$ cat src/rtl/bnn_pkg.sv
// Shared types and constants for the binary-MLP loader: FSM states, frame opcodes
// and the MLP vector geometry.
package bnn_pkg;

    localparam int NUM_NEURONS = 4;
    localparam int N_INPUTS    = 4;
    localparam int W_BITS      = 16;

    localparam logic [7:0] OPC_NOP   = 8'h00;
    localparam logic [7:0] OPC_LOAD  = 8'h01;
    localparam logic [7:0] OPC_INFER = 8'h02;

    typedef enum logic [2:0] {
        IDLE,
        LOAD_W,
        GET_IN,
        EVAL,
        RESULT
    } state_e;

endpackage

$ cat src/rtl/bnn_frame_timeout.sv
// Inter-byte idle counter for an open frame; saturates at LIMIT and flags expiry.
module bnn_frame_timeout #(
    parameter int LIMIT = 1024
) (
    input  logic clk,
    input  logic rst,
    input  logic clr_i,
    input  logic en_i,
    output logic expired_o
);

    localparam int CW = $clog2(LIMIT + 1);
    localparam logic [CW-1:0] LIMIT_C = CW'(LIMIT);

    logic [CW-1:0] count_q;

    // NOTE: sequential state uses non-blocking assignments so every register samples pre-edge values.
    always_ff @(posedge clk) begin
        if (rst) begin
            count_q <= '0;
        end else if (clr_i) begin
            count_q <= '0;
        end else if (en_i && count_q != LIMIT_C) begin
            count_q <= count_q + 1'b1;
        end
    end

    assign expired_o = (count_q == LIMIT_C);

endmodule

$ cat src/rtl/bnn_mlp_loader.sv
// Byte-stream frame decoder that loads weights/bias/input for the external binary MLP,
// sequences one inference and returns the captured result over valid/ready.
module bnn_mlp_loader
    import bnn_pkg::*;
#(
    parameter int TIMEOUT_CYCLES = 1024
) (
    input  logic                clk,
    input  logic                rst,
    input  logic [7:0]          din,
    input  logic                din_valid,
    output logic                din_ready,
    output logic [W_BITS-1:0]   mlp_weights,
    output logic [W_BITS-1:0]   mlp_bias,
    output logic [N_INPUTS-1:0] mlp_input,
    input  logic [N_INPUTS-1:0] mlp_result,
    output logic [N_INPUTS-1:0] result,
    output logic                result_valid,
    input  logic                result_ready,
    output logic                err,
    input  logic                err_clr
);

    state_e                state_q, state_d;
    logic [2*W_BITS-1:0]   shadow_q, shadow_d;
    logic [1:0]            byte_cnt_q, byte_cnt_d;
    logic [W_BITS-1:0]     weights_q, weights_d;
    logic [W_BITS-1:0]     bias_q, bias_d;
    logic [N_INPUTS-1:0]   input_q, input_d;
    logic [N_INPUTS-1:0]   result_q, result_d;
    logic                  result_valid_q, result_valid_d;
    logic                  err_q, err_d;
    logic                  settle_q, settle_d;
    logic                  err_set;
    logic                  xfer;
    logic                  in_frame;
    logic                  expired;

    assign din_ready = (state_q == IDLE) || (state_q == LOAD_W) || (state_q == GET_IN);
    assign xfer      = din_valid && din_ready;
    assign in_frame  = (state_q == LOAD_W) || (state_q == GET_IN);

    bnn_frame_timeout #(
        .LIMIT (TIMEOUT_CYCLES)
    ) u_timeout (
        .clk       (clk),
        .rst       (rst),
        .clr_i     (!in_frame || xfer),
        .en_i      (in_frame && !xfer),
        .expired_o (expired)
    );

    // NOTE: every variable gets a default before the case so no path can infer a latch.
    always_comb begin
        state_d        = state_q;
        shadow_d       = shadow_q;
        byte_cnt_d     = byte_cnt_q;
        weights_d      = weights_q;
        bias_d         = bias_q;
        input_d        = input_q;
        result_d       = result_q;
        result_valid_d = result_valid_q;
        settle_d       = settle_q;
        err_set        = 1'b0;

        case (state_q)
            IDLE: begin
                if (xfer) begin
                    case (din)
                        OPC_LOAD: begin
                            state_d    = LOAD_W;
                            byte_cnt_d = '0;
                            shadow_d   = '0;
                        end
                        OPC_INFER: state_d = GET_IN;
                        OPC_NOP:   state_d = IDLE;
                        default:   err_set = 1'b1;
                    endcase
                end
            end
            LOAD_W: begin
                if (xfer) begin
                    shadow_d   = {shadow_q[2*W_BITS-9:0], din};
                    byte_cnt_d = byte_cnt_q + 1'b1;
                    // Weights and bias switch together on the final byte only.
                    if (byte_cnt_q == 2'd3) begin
                        weights_d = shadow_d[2*W_BITS-1:W_BITS];
                        bias_d    = shadow_d[W_BITS-1:0];
                        state_d   = IDLE;
                    end
                end else if (expired) begin
                    state_d    = IDLE;
                    shadow_d   = '0;
                    byte_cnt_d = '0;
                    err_set    = 1'b1;
                end
            end
            GET_IN: begin
                if (xfer) begin
                    input_d  = din[N_INPUTS-1:0];
                    settle_d = 1'b1;
                    state_d  = EVAL;
                end else if (expired) begin
                    state_d = IDLE;
                    err_set = 1'b1;
                end
            end
            EVAL: begin
                // First EVAL cycle lets the new input ripple through the MLP before capture.
                if (settle_q) begin
                    settle_d = 1'b0;
                end else begin
                    result_d       = mlp_result;
                    result_valid_d = 1'b1;
                    state_d        = RESULT;
                end
            end
            RESULT: begin
                if (result_valid_q && result_ready) begin
                    result_valid_d = 1'b0;
                    state_d        = IDLE;
                end
            end
            default: state_d = IDLE;
        endcase

        err_d = err_set ? 1'b1 : (err_clr ? 1'b0 : err_q);
    end

    always_ff @(posedge clk) begin
        if (rst) begin
            state_q        <= IDLE;
            shadow_q       <= '0;
            byte_cnt_q     <= '0;
            weights_q      <= '0;
            bias_q         <= '0;
            input_q        <= '0;
            result_q       <= '0;
            result_valid_q <= 1'b0;
            err_q          <= 1'b0;
            settle_q       <= 1'b0;
        end else begin
            state_q        <= state_d;
            shadow_q       <= shadow_d;
            byte_cnt_q     <= byte_cnt_d;
            weights_q      <= weights_d;
            bias_q         <= bias_d;
            input_q        <= input_d;
            result_q       <= result_d;
            result_valid_q <= result_valid_d;
            err_q          <= err_d;
            settle_q       <= settle_d;
        end
    end

    assign mlp_weights  = weights_q;
    assign mlp_bias     = bias_q;
    assign mlp_input    = input_q;
    assign result       = result_q;
    assign result_valid = result_valid_q;
    assign err          = err_q;

endmodule

$ cat config.mk
export PLATFORM = asap7
export DESIGN_NAME = bnn_mlp_loader
export DESIGN_NICKNAME = d
export VERILOG_FILES = /design/src/rtl/bnn_pkg.sv /design/src/rtl/bnn_frame_timeout.sv /design/src/rtl/bnn_mlp_loader.sv
export SDC_FILE = /design/constraint.sdc
export NUM_CORES = 1
export LEC_CHECK = 0
export ABC_AREA = 1
export BUFFER_PORTS_ARGS = -buffer_cell BUFx2_ASAP7_75t_R
export CORE_MARGIN = 1.2
export CORE_UTILIZATION = 44
export CORNER = WC
export DETAILED_ROUTE_END_ITERATION = 10
export PLACE_DENSITY = 0.71
export SKIP_LAST_GASP = 1
export SLEW_MARGIN = 25
export SYNTH_ARGS = -nofsm -noshare
export SYNTH_HDL_FRONTEND = slang
export SYNTH_SLANG_ARGS = --single-unit
export TNS_END_PERCENT = 30
$ cat constraint.sdc
# times in ps, capacitances in fF
create_clock -name clk -period 433 [get_ports clk]
set_input_delay 21.65 -clock clk [delete_from_list [all_inputs] [get_ports clk]]
set_output_delay 21.65 -clock clk [all_outputs]
set_load 1 [all_outputs]
==> results of run 1 <==
==> cells by family after synthesis <==
group,synth area share [%]
flip-flops,40.2
AO/OA/AOI/OAI,29.1
buffers and inverters,12.2
AND/OR/NAND/NOR,18.6
==> area by class of cell <==
cell class                 instances  share of cell area [%]
multi-input combinational        273                    40.8
sequential                        83                    34.4
timing repair buffer             113                    12.1
inverter                          98                    6.30
tap                               84                    3.48
clock buffer                      13                    2.67
clock inverter                     2                   0.207
==> sequential cells by signal, summed over array words and instances (netlist names) <==
register	count
byte_cnt_q	2
err	1
mlp_bias	16
mlp_input	4
mlp_weights	16
result	4
result_valid	1
settle_q	1
shadow_q	24
state_q	3
u_timeout.count_q	11
==> worst max-delay path, stage by stage, from the launching register on <==
cell and delay, ps:
DFFHQNx1 119, NAND2x2 32, BUFx2 47, NOR3x1 32
NOR2x1 25, OAI21x1 25, BUFx6f 44, OAI21x1 28
AOI21x1 17, BUFx2 36
==> timing repair <==
| action | in CTS | in global routing |
|---|---|---|
| setup buffers | 0 | 5 |
| endpoints found under the setup margin | 0 | 1 |
| endpoints found under the hold margin | 35 | 0 |
| hold buffers | 29 | 0 |
==> cells in the final DEF, fill, tap and decap left out, types with 4 or more instances in the layout <==
| cell | Yosys | final |
|---|---|---|
| BUFx2 | 19 | 105 |
| INVx1 | 93 | 92 |
| DFFHQNx1 | 83 | 83 |
| OA21x2 | 65 | 65 |
| NAND2x1 | 53 | 53 |
| AOI21x1 | 40 | 40 |
| OAI21x1 | 36 | 36 |
| NOR2x1 | 27 | 27 |
| AND3x1 | 9 | 9 |
| OA211x2 | 9 | 9 |
| BUFx4 | 0 | 9 |
| AO21x1 | 7 | 7 |
| NAND3x1 | 6 | 6 |
| AND2x2 | 5 | 5 |
| BUFx3 | 8 | 5 |
| INVx3 | 2 | 4 |
==> metrics by stage <==
step	instances	cell area (µm²)	worst slack, ps	utilization (%)
after floorplan	487	60.2	27.5	-
after CTS	661	70.0	11.3	53.1
after global placement	617	65.8	36.4	50.0
final	666	70.3	20.5	53.4
after detailed placement	617	65.8	27.9	50.0
after global routing	666	70.3	3.15	53.4
==> worst max path at each step <==
stage | from | end | slack, ps | cells after the start
3_3_place_gp | state_q[1]$_SDFFE_PP0P_ | mlp_weights[13]$_SDFFE_PP0P_ | 36 | 6
6_report | state_q[1]$_SDFFE_PP0P_ | shadow_q[7]$_SDFFE_PP0P_ | 20 | 9
3_5_place_dp | state_q[1]$_SDFFE_PP0P_ | mlp_weights[11]$_SDFFE_PP0P_ | 28 | 6
5_1_grt | state_q[1]$_SDFFE_PP0P_ | shadow_q[7]$_SDFFE_PP0P_ | 3 | 9
4_1_cts | u_timeout.count_q[6]$_SDFFE_PP0P_ | shadow_q[7]$_SDFFE_PP0P_ | 11 | 8
2_1_floorplan | u_timeout.count_q[1]$_SDFFE_PP0P_ | byte_cnt_q[0]$_SDFFE_PP0P_ | 27 | 8
==> per-layer routing <==
| metal | share of wire (%) | global-route usage (%) | vias to the layer above |
|---|---|---|---|
| M7 | 0 | 0 | - |
| M1 | - | - | 1710 |
| M2 | 39 | 14.4 | 2183 |
| M4 | 6.2 | 2.14 | 46 |
| M5 | 3.7 | 2.76 | 0 |
| M3 | 51 | 14.4 | 159 |
| M6 | 0 | 0 | 0 |
==> power groups by stage <==
stage                      logic (W)  clock network, W  registers, W
after floorplan           0.00000960                 0      0.000186
after global placement     0.0000131                 0      0.000186
after detailed placement   0.0000133                 0      0.000186
after CTS                  0.0000165          0.000129      0.000178
after global routing       0.0000174          0.000135      0.000178
final                      0.0000165          0.000127      0.000178
==> flow_metrics.tcl, run 1 <==
set metrics [dict create \
    postSynthCellCount 487 \
    status "finished clean" \
    seq_area_um2 24.2 \
    period_share_pct 95.3 \
    clock-sinks 83 \
    ys_seq_elements 83 \
    ant_nets 0 \
    drv_cap 0 \
    route.m3.wl_um 547 \
    min_period_ps 413 \
    num_rows 42 \
    crit_type "register to register" \
    synth_cell_types 30 \
    reg2reg_from "state_q[1]$_SDFFE_PP0P_" \
    cp-end-kind "register" \
    nNetsFinal 595 \
    ir_drop_mv 1.76 \
    first_global_vias 3953 \
    initial_core_util_pct 45.7 \
    dr.pass1.iters 3 \
    die_area_um2 199 \
    start_kind "register" \
    hold_class "primary input to register" \
    crit_arrival_ps 504 \
    avgSynthCellArea_um2 0.124 \
    clock_path_buffers 2 \
    clock-root-buffer "BUFx4" \
    r2r_slack_ps 20 \
    synth_ff_type "DFFHQNx1" \
    dp_hpwl_um 792 \
    wire_per_inst_um 1.61 \
    totalWireLength_um 1070 \
    async_flop_share_pct 0 \
    die_x_um 14.1 \
    hold_depth 3 \
    clkTransAtPathRegs_ps 40 \
    fin_skew_ps 6.88 \
    drc 0 \
    p_sw_w 0.0000691 \
    p_clk_share_pct 39.5 \
    netlist_top_cells_count "INVx1, DFFHQNx1, OA21x2, NAND2x1, AOI21x1" \
    worstPathMaxFanout 16 \
    syn_nets 504 \
    worst_hold_startpoint "rst" \
    r2r-end "shadow_q[7]$_SDFFE_PP0P_" \
    cp.required_ps 524 \
    p_per_area_mw_per_mm2 4580 \
    globalplace.congestion 0.521 \
    tns_ps 0 \
    cts_resized 0 \
    rsz0062_at_grt "no" \
    cts.htree.levels 3 \
    setup_violations 0 \
    netlist_area_um2 60.2 \
    r2r_cells 9 \
    synth.most_common_cell "INVx1" \
    drt_iter0_drc 61 \
    dieHeight_um 14.1 \
    core_region_area_um2 132 \
    pwr-share-seq_pct 55.4 \
    hold_viol_final 0 \
    syn_to_final_growth_pct 16.8 \
    cts_buffers 9 \
    worstSkewPairLatency_ps 95 \
    whs_endpoint "shadow_q[23]$_SDFFE_PP0P_" \
    overflow 0 \
    grt_pass1_wl_um 1780 \
    num_vias 4098 \
    leakagePower_nw 967 \
    slew_headroom_pct 56.6 \
    antenna_cells 0 \
    swShare_pct 21.4 \
    worst_slew_pin_slew_ps 139 \
    ios 60 \
    max_freq_mhz 2420 \
    track_usage_pct 6.92 \
    drive_gt1_share_pct 37.8 \
    portBuffers 59 \
    maxSlewViolCount 0 \
    synth_top_area_cell "DFFHQNx1" \
    nFillCells 719 \
    p_comb_share_pct 5.1 \
    m2Wirelength_um 416 \
    synth_top_area_share_pct 40.2 \
    cts_tree "done" \
    ys_seq_area_share_pct 40.2 \
    p_total_w 0.000322 \
    grt_max_degree 27 \
    yosys_warnings 1 \
    multi_input_area_um2 28.7 \
    avgViaCountPerCell 6.15 \
    ys_top_cells_by_area "DFFHQNx1, OA21x2, AOI21x1" \
    holdWs_ps 6.74 \
    wl_m4_um 66 \
    power.internal_w 0.000252 \
]
Power figures use the tool's default switching activity.
==> inputs of run 2 (changes only) <==
Settings changed: SYNTH_HIERARCHICAL from default to 1, SYNTH_MINIMUM_KEEP_SIZE from default to 0.
==> run 2 against run 1 <==
- maximum frequency down 1.4%
- total power down 8.9%
- highest routed layer unchanged
- via count down 2.4%
- largest cell class unchanged
- largest power group unchanged
==> flow_metrics.tcl, run 2 <==
set metrics [dict create \
    hold_viol_final 0 \
    crit_type "register to register" \
    start_kind "register" \
    die_area_um2 199 \
    synth_top_area_share_pct 40.2 \
    avgSynthCellArea_um2 0.128 \
    worstSkewPairLatency_ps 93 \
    cp-end-kind "register" \
    layout_common_cells "BUFx2, DFFHQNx1, INVx1" \
    ys_seq_elements 83 \
    synth_xor_area_share_pct 0.266 \
    grt_pass1_wl_um 1730 \
    top_layer "M5" \
    synth_comb_area_leader "compound AO/OA/AOI/OAI gates" \
    drc 0 \
    netlist_area_um2 60.3 \
    async_flop_share_pct 0 \
    worstPathMaxFanout 15 \
    crit_arrival_ps 493 \
    core_region_area_um2 132 \
    m2Wirelength_um 413 \
    ios 60 \
    netlist_top_cells_count "DFFHQNx1, INVx1, NOR2x1, OA21x2, AOI21x1" \
    synth_top_area_cell "DFFHQNx1" \
    drv_cap 0 \
    antenna_cells 0 \
    clkTransAtPathRegs_ps 37 \
    r2r_slack_ps 14 \
    drive_gt1_share_pct 40.8 \
    wire_per_inst_um 1.55 \
    largest_register "shadow_q" \
    num_vias 4001 \
    initial_core_util_pct 45.8 \
    track_usage_pct 6.76 \
    portBuffers 59 \
    yosys_warnings 33 \
    syn_nets 488 \
    leakagePower_nw 1000 \
    rsz0062_at_grt "yes" \
    max_freq_mhz 2390 \
    overflow 0 \
    min_period_ps 419 \
    final_util_pct 54.1 \
    maxSlewViolCount 0 \
    synth_compound_area_share_pct 26.2 \
    final_common_cell "BUFx2" \
    nNetsFinal 596 \
    totalWireLength_um 1040 \
    num_rows 42 \
    ys_seq_area_share_pct 40.2 \
    setup_violations 0 \
    slew_headroom_pct 44.9 \
    synth.most_common_cell "DFFHQNx1" \
    cts.htree.levels 3 \
    worst_slew_pin_slew_ps 176 \
    globalplace.congestion 0.539 \
    clock_path_buffers 2 \
    period_share_pct 96.7 \
    avgViaCountPerCell 6.00 \
    status "finished clean" \
    die_x_um 14.1 \
    fin_cells 667 \
    cp.required_ps 507 \
    fin_skew_ps 5.77 \
    wl_m4_um 69 \
    synth-simple-area-share_pct 23.5 \
    clock-root-buffer "BUFx4" \
    ant_nets 0 \
    synthAdderAreaFrac_pct 0 \
    ir_drop_mv 1.40 \
    cts_buffers 9 \
    ys_top_cells_by_area "DFFHQNx1, NOR2x1, OA21x2" \
    dp_hpwl_um 783 \
    holdWs_ps 5.52 \
    route.m3.wl_um 513 \
    first_global_vias 3896 \
    hold_class "primary input to register" \
    postSynthCellCount 471 \
    dr.pass1.iters 2 \
    p_per_area_mw_per_mm2 4120 \
    place_inst 626 \
    largest_reg_flops 24 \
    grt_max_degree 33 \
    synth_ff_type "DFFHQNx1" \
    cts_tree "done" \
    drt_iter0_drc 51 \
    clock-sinks 83 \
    dieHeight_um 14.1 \
    syn_to_final_growth_pct 18.2 \
    synth_cell_types 31 \
]
[run 2: cell count changes in the layout (fill, tap and decap cells not counted), moves of 7 or more]
cell | previous run | this run
AO21x1 | 7 | 27
BUFx2 | 105 | 112
NAND2x1 | 53 | 21
NOR2x2 | 2 | 11
OA21x2 | 65 | 57
AND2x2 | 5 | 16
NOR2x1 | 27 | 67
INVx1 | 92 | 69
OAI21x1 | 36 | 14
OA211x2 | 9 | 0
[run 2: per-layer routing]
metal  global-route usage [%]  up-vias
M1                          -     1701
M2                       14.0     2124
M3                       13.8      132
M4                       2.34       44
M5                       2.88        0
M6                          0        0
M7                          0        -
[run 2: kinds of logic after synthesis]
logic type / count (synthesis)
AOI/OAI and AO/OA: 148
buffers and inverters: 100
DFF: 83
and+or+nand+nor: 139
xor gates and xnor gates: 1
[run 2: worst max-delay path, stage by stage (launching register included)]
cell and delay, ps:
DFFHQNx1 91, NAND3x1 39, INVx1 27, AND5x2 40, OR2x2 40, AOI22x1 30
NOR2x2 28, BUFx6f 44, NOR2x1 21, OA21x2 34
[run 2: timing repair]
item | 4_1_cts | 5_1_grt
endpoints found under the hold margin | 28 | 0
endpoints found under the setup margin | 10 | 40
pin swaps | 0 | 1
setup buffers | 0 | 3
gates resized for setup | 1 | 7
hold buffers | 23 | 0
[run 2: cell type report]
class                   count  area (µm²)
clock buffers              13        1.25
flip-flops and latches     83        24.2
fillers                   694        60.4
well taps                  84        2.45
repair buffers            120        9.32
clock inverters             2       0.146
inverters                  77        3.53
multi-input cells         288        30.4
[run 2: final timing paths]
| kind | cells past startpoint | endpoint | startpoint |
|---|---|---|---|
| setup / recovery | 9 | shadow_q[14]$_SDFFE_PP0P_ | u_timeout/count_q[6]$_SDFFE_PP0P_ |
| hold / removal | 3 | err$_SDFFE_PP0P_ | rst |
| setup reg to reg | 9 | shadow_q[14]$_SDFFE_PP0P_ | u_timeout/count_q[6]$_SDFFE_PP0P_ |
| hold reg to reg | 1 | mlp_bias[13]$_SDFFE_PP0P_ | mlp_bias[13]$_SDFFE_PP0P_ |
[run 2: stage by stage]
step | setup WS [ps] | cell area [µm²] | total power (W) | TNS (ps)
2_1_floorplan | -10.6 | 60.4 | 0.000198 | -204
4_1_cts | 0.495 | 70.8 | 0.000295 | 0
3_5_place_dp | 5.94 | 67.7 | 0.000202 | 0
6_report | 14.5 | 71.3 | 0.000293 | 0
3_3_place_gp | 10.6 | 67.7 | 0.000202 | 0
5_1_grt | -5.11 | 71.3 | 0.000301 | -16.2
[run 2: power by group]
group          internal (W)  switching (W)
registers          0.000178    0.000000251
logic            0.00000823     0.00000947
clock network     0.0000393      0.0000570
total              0.000226      0.0000667
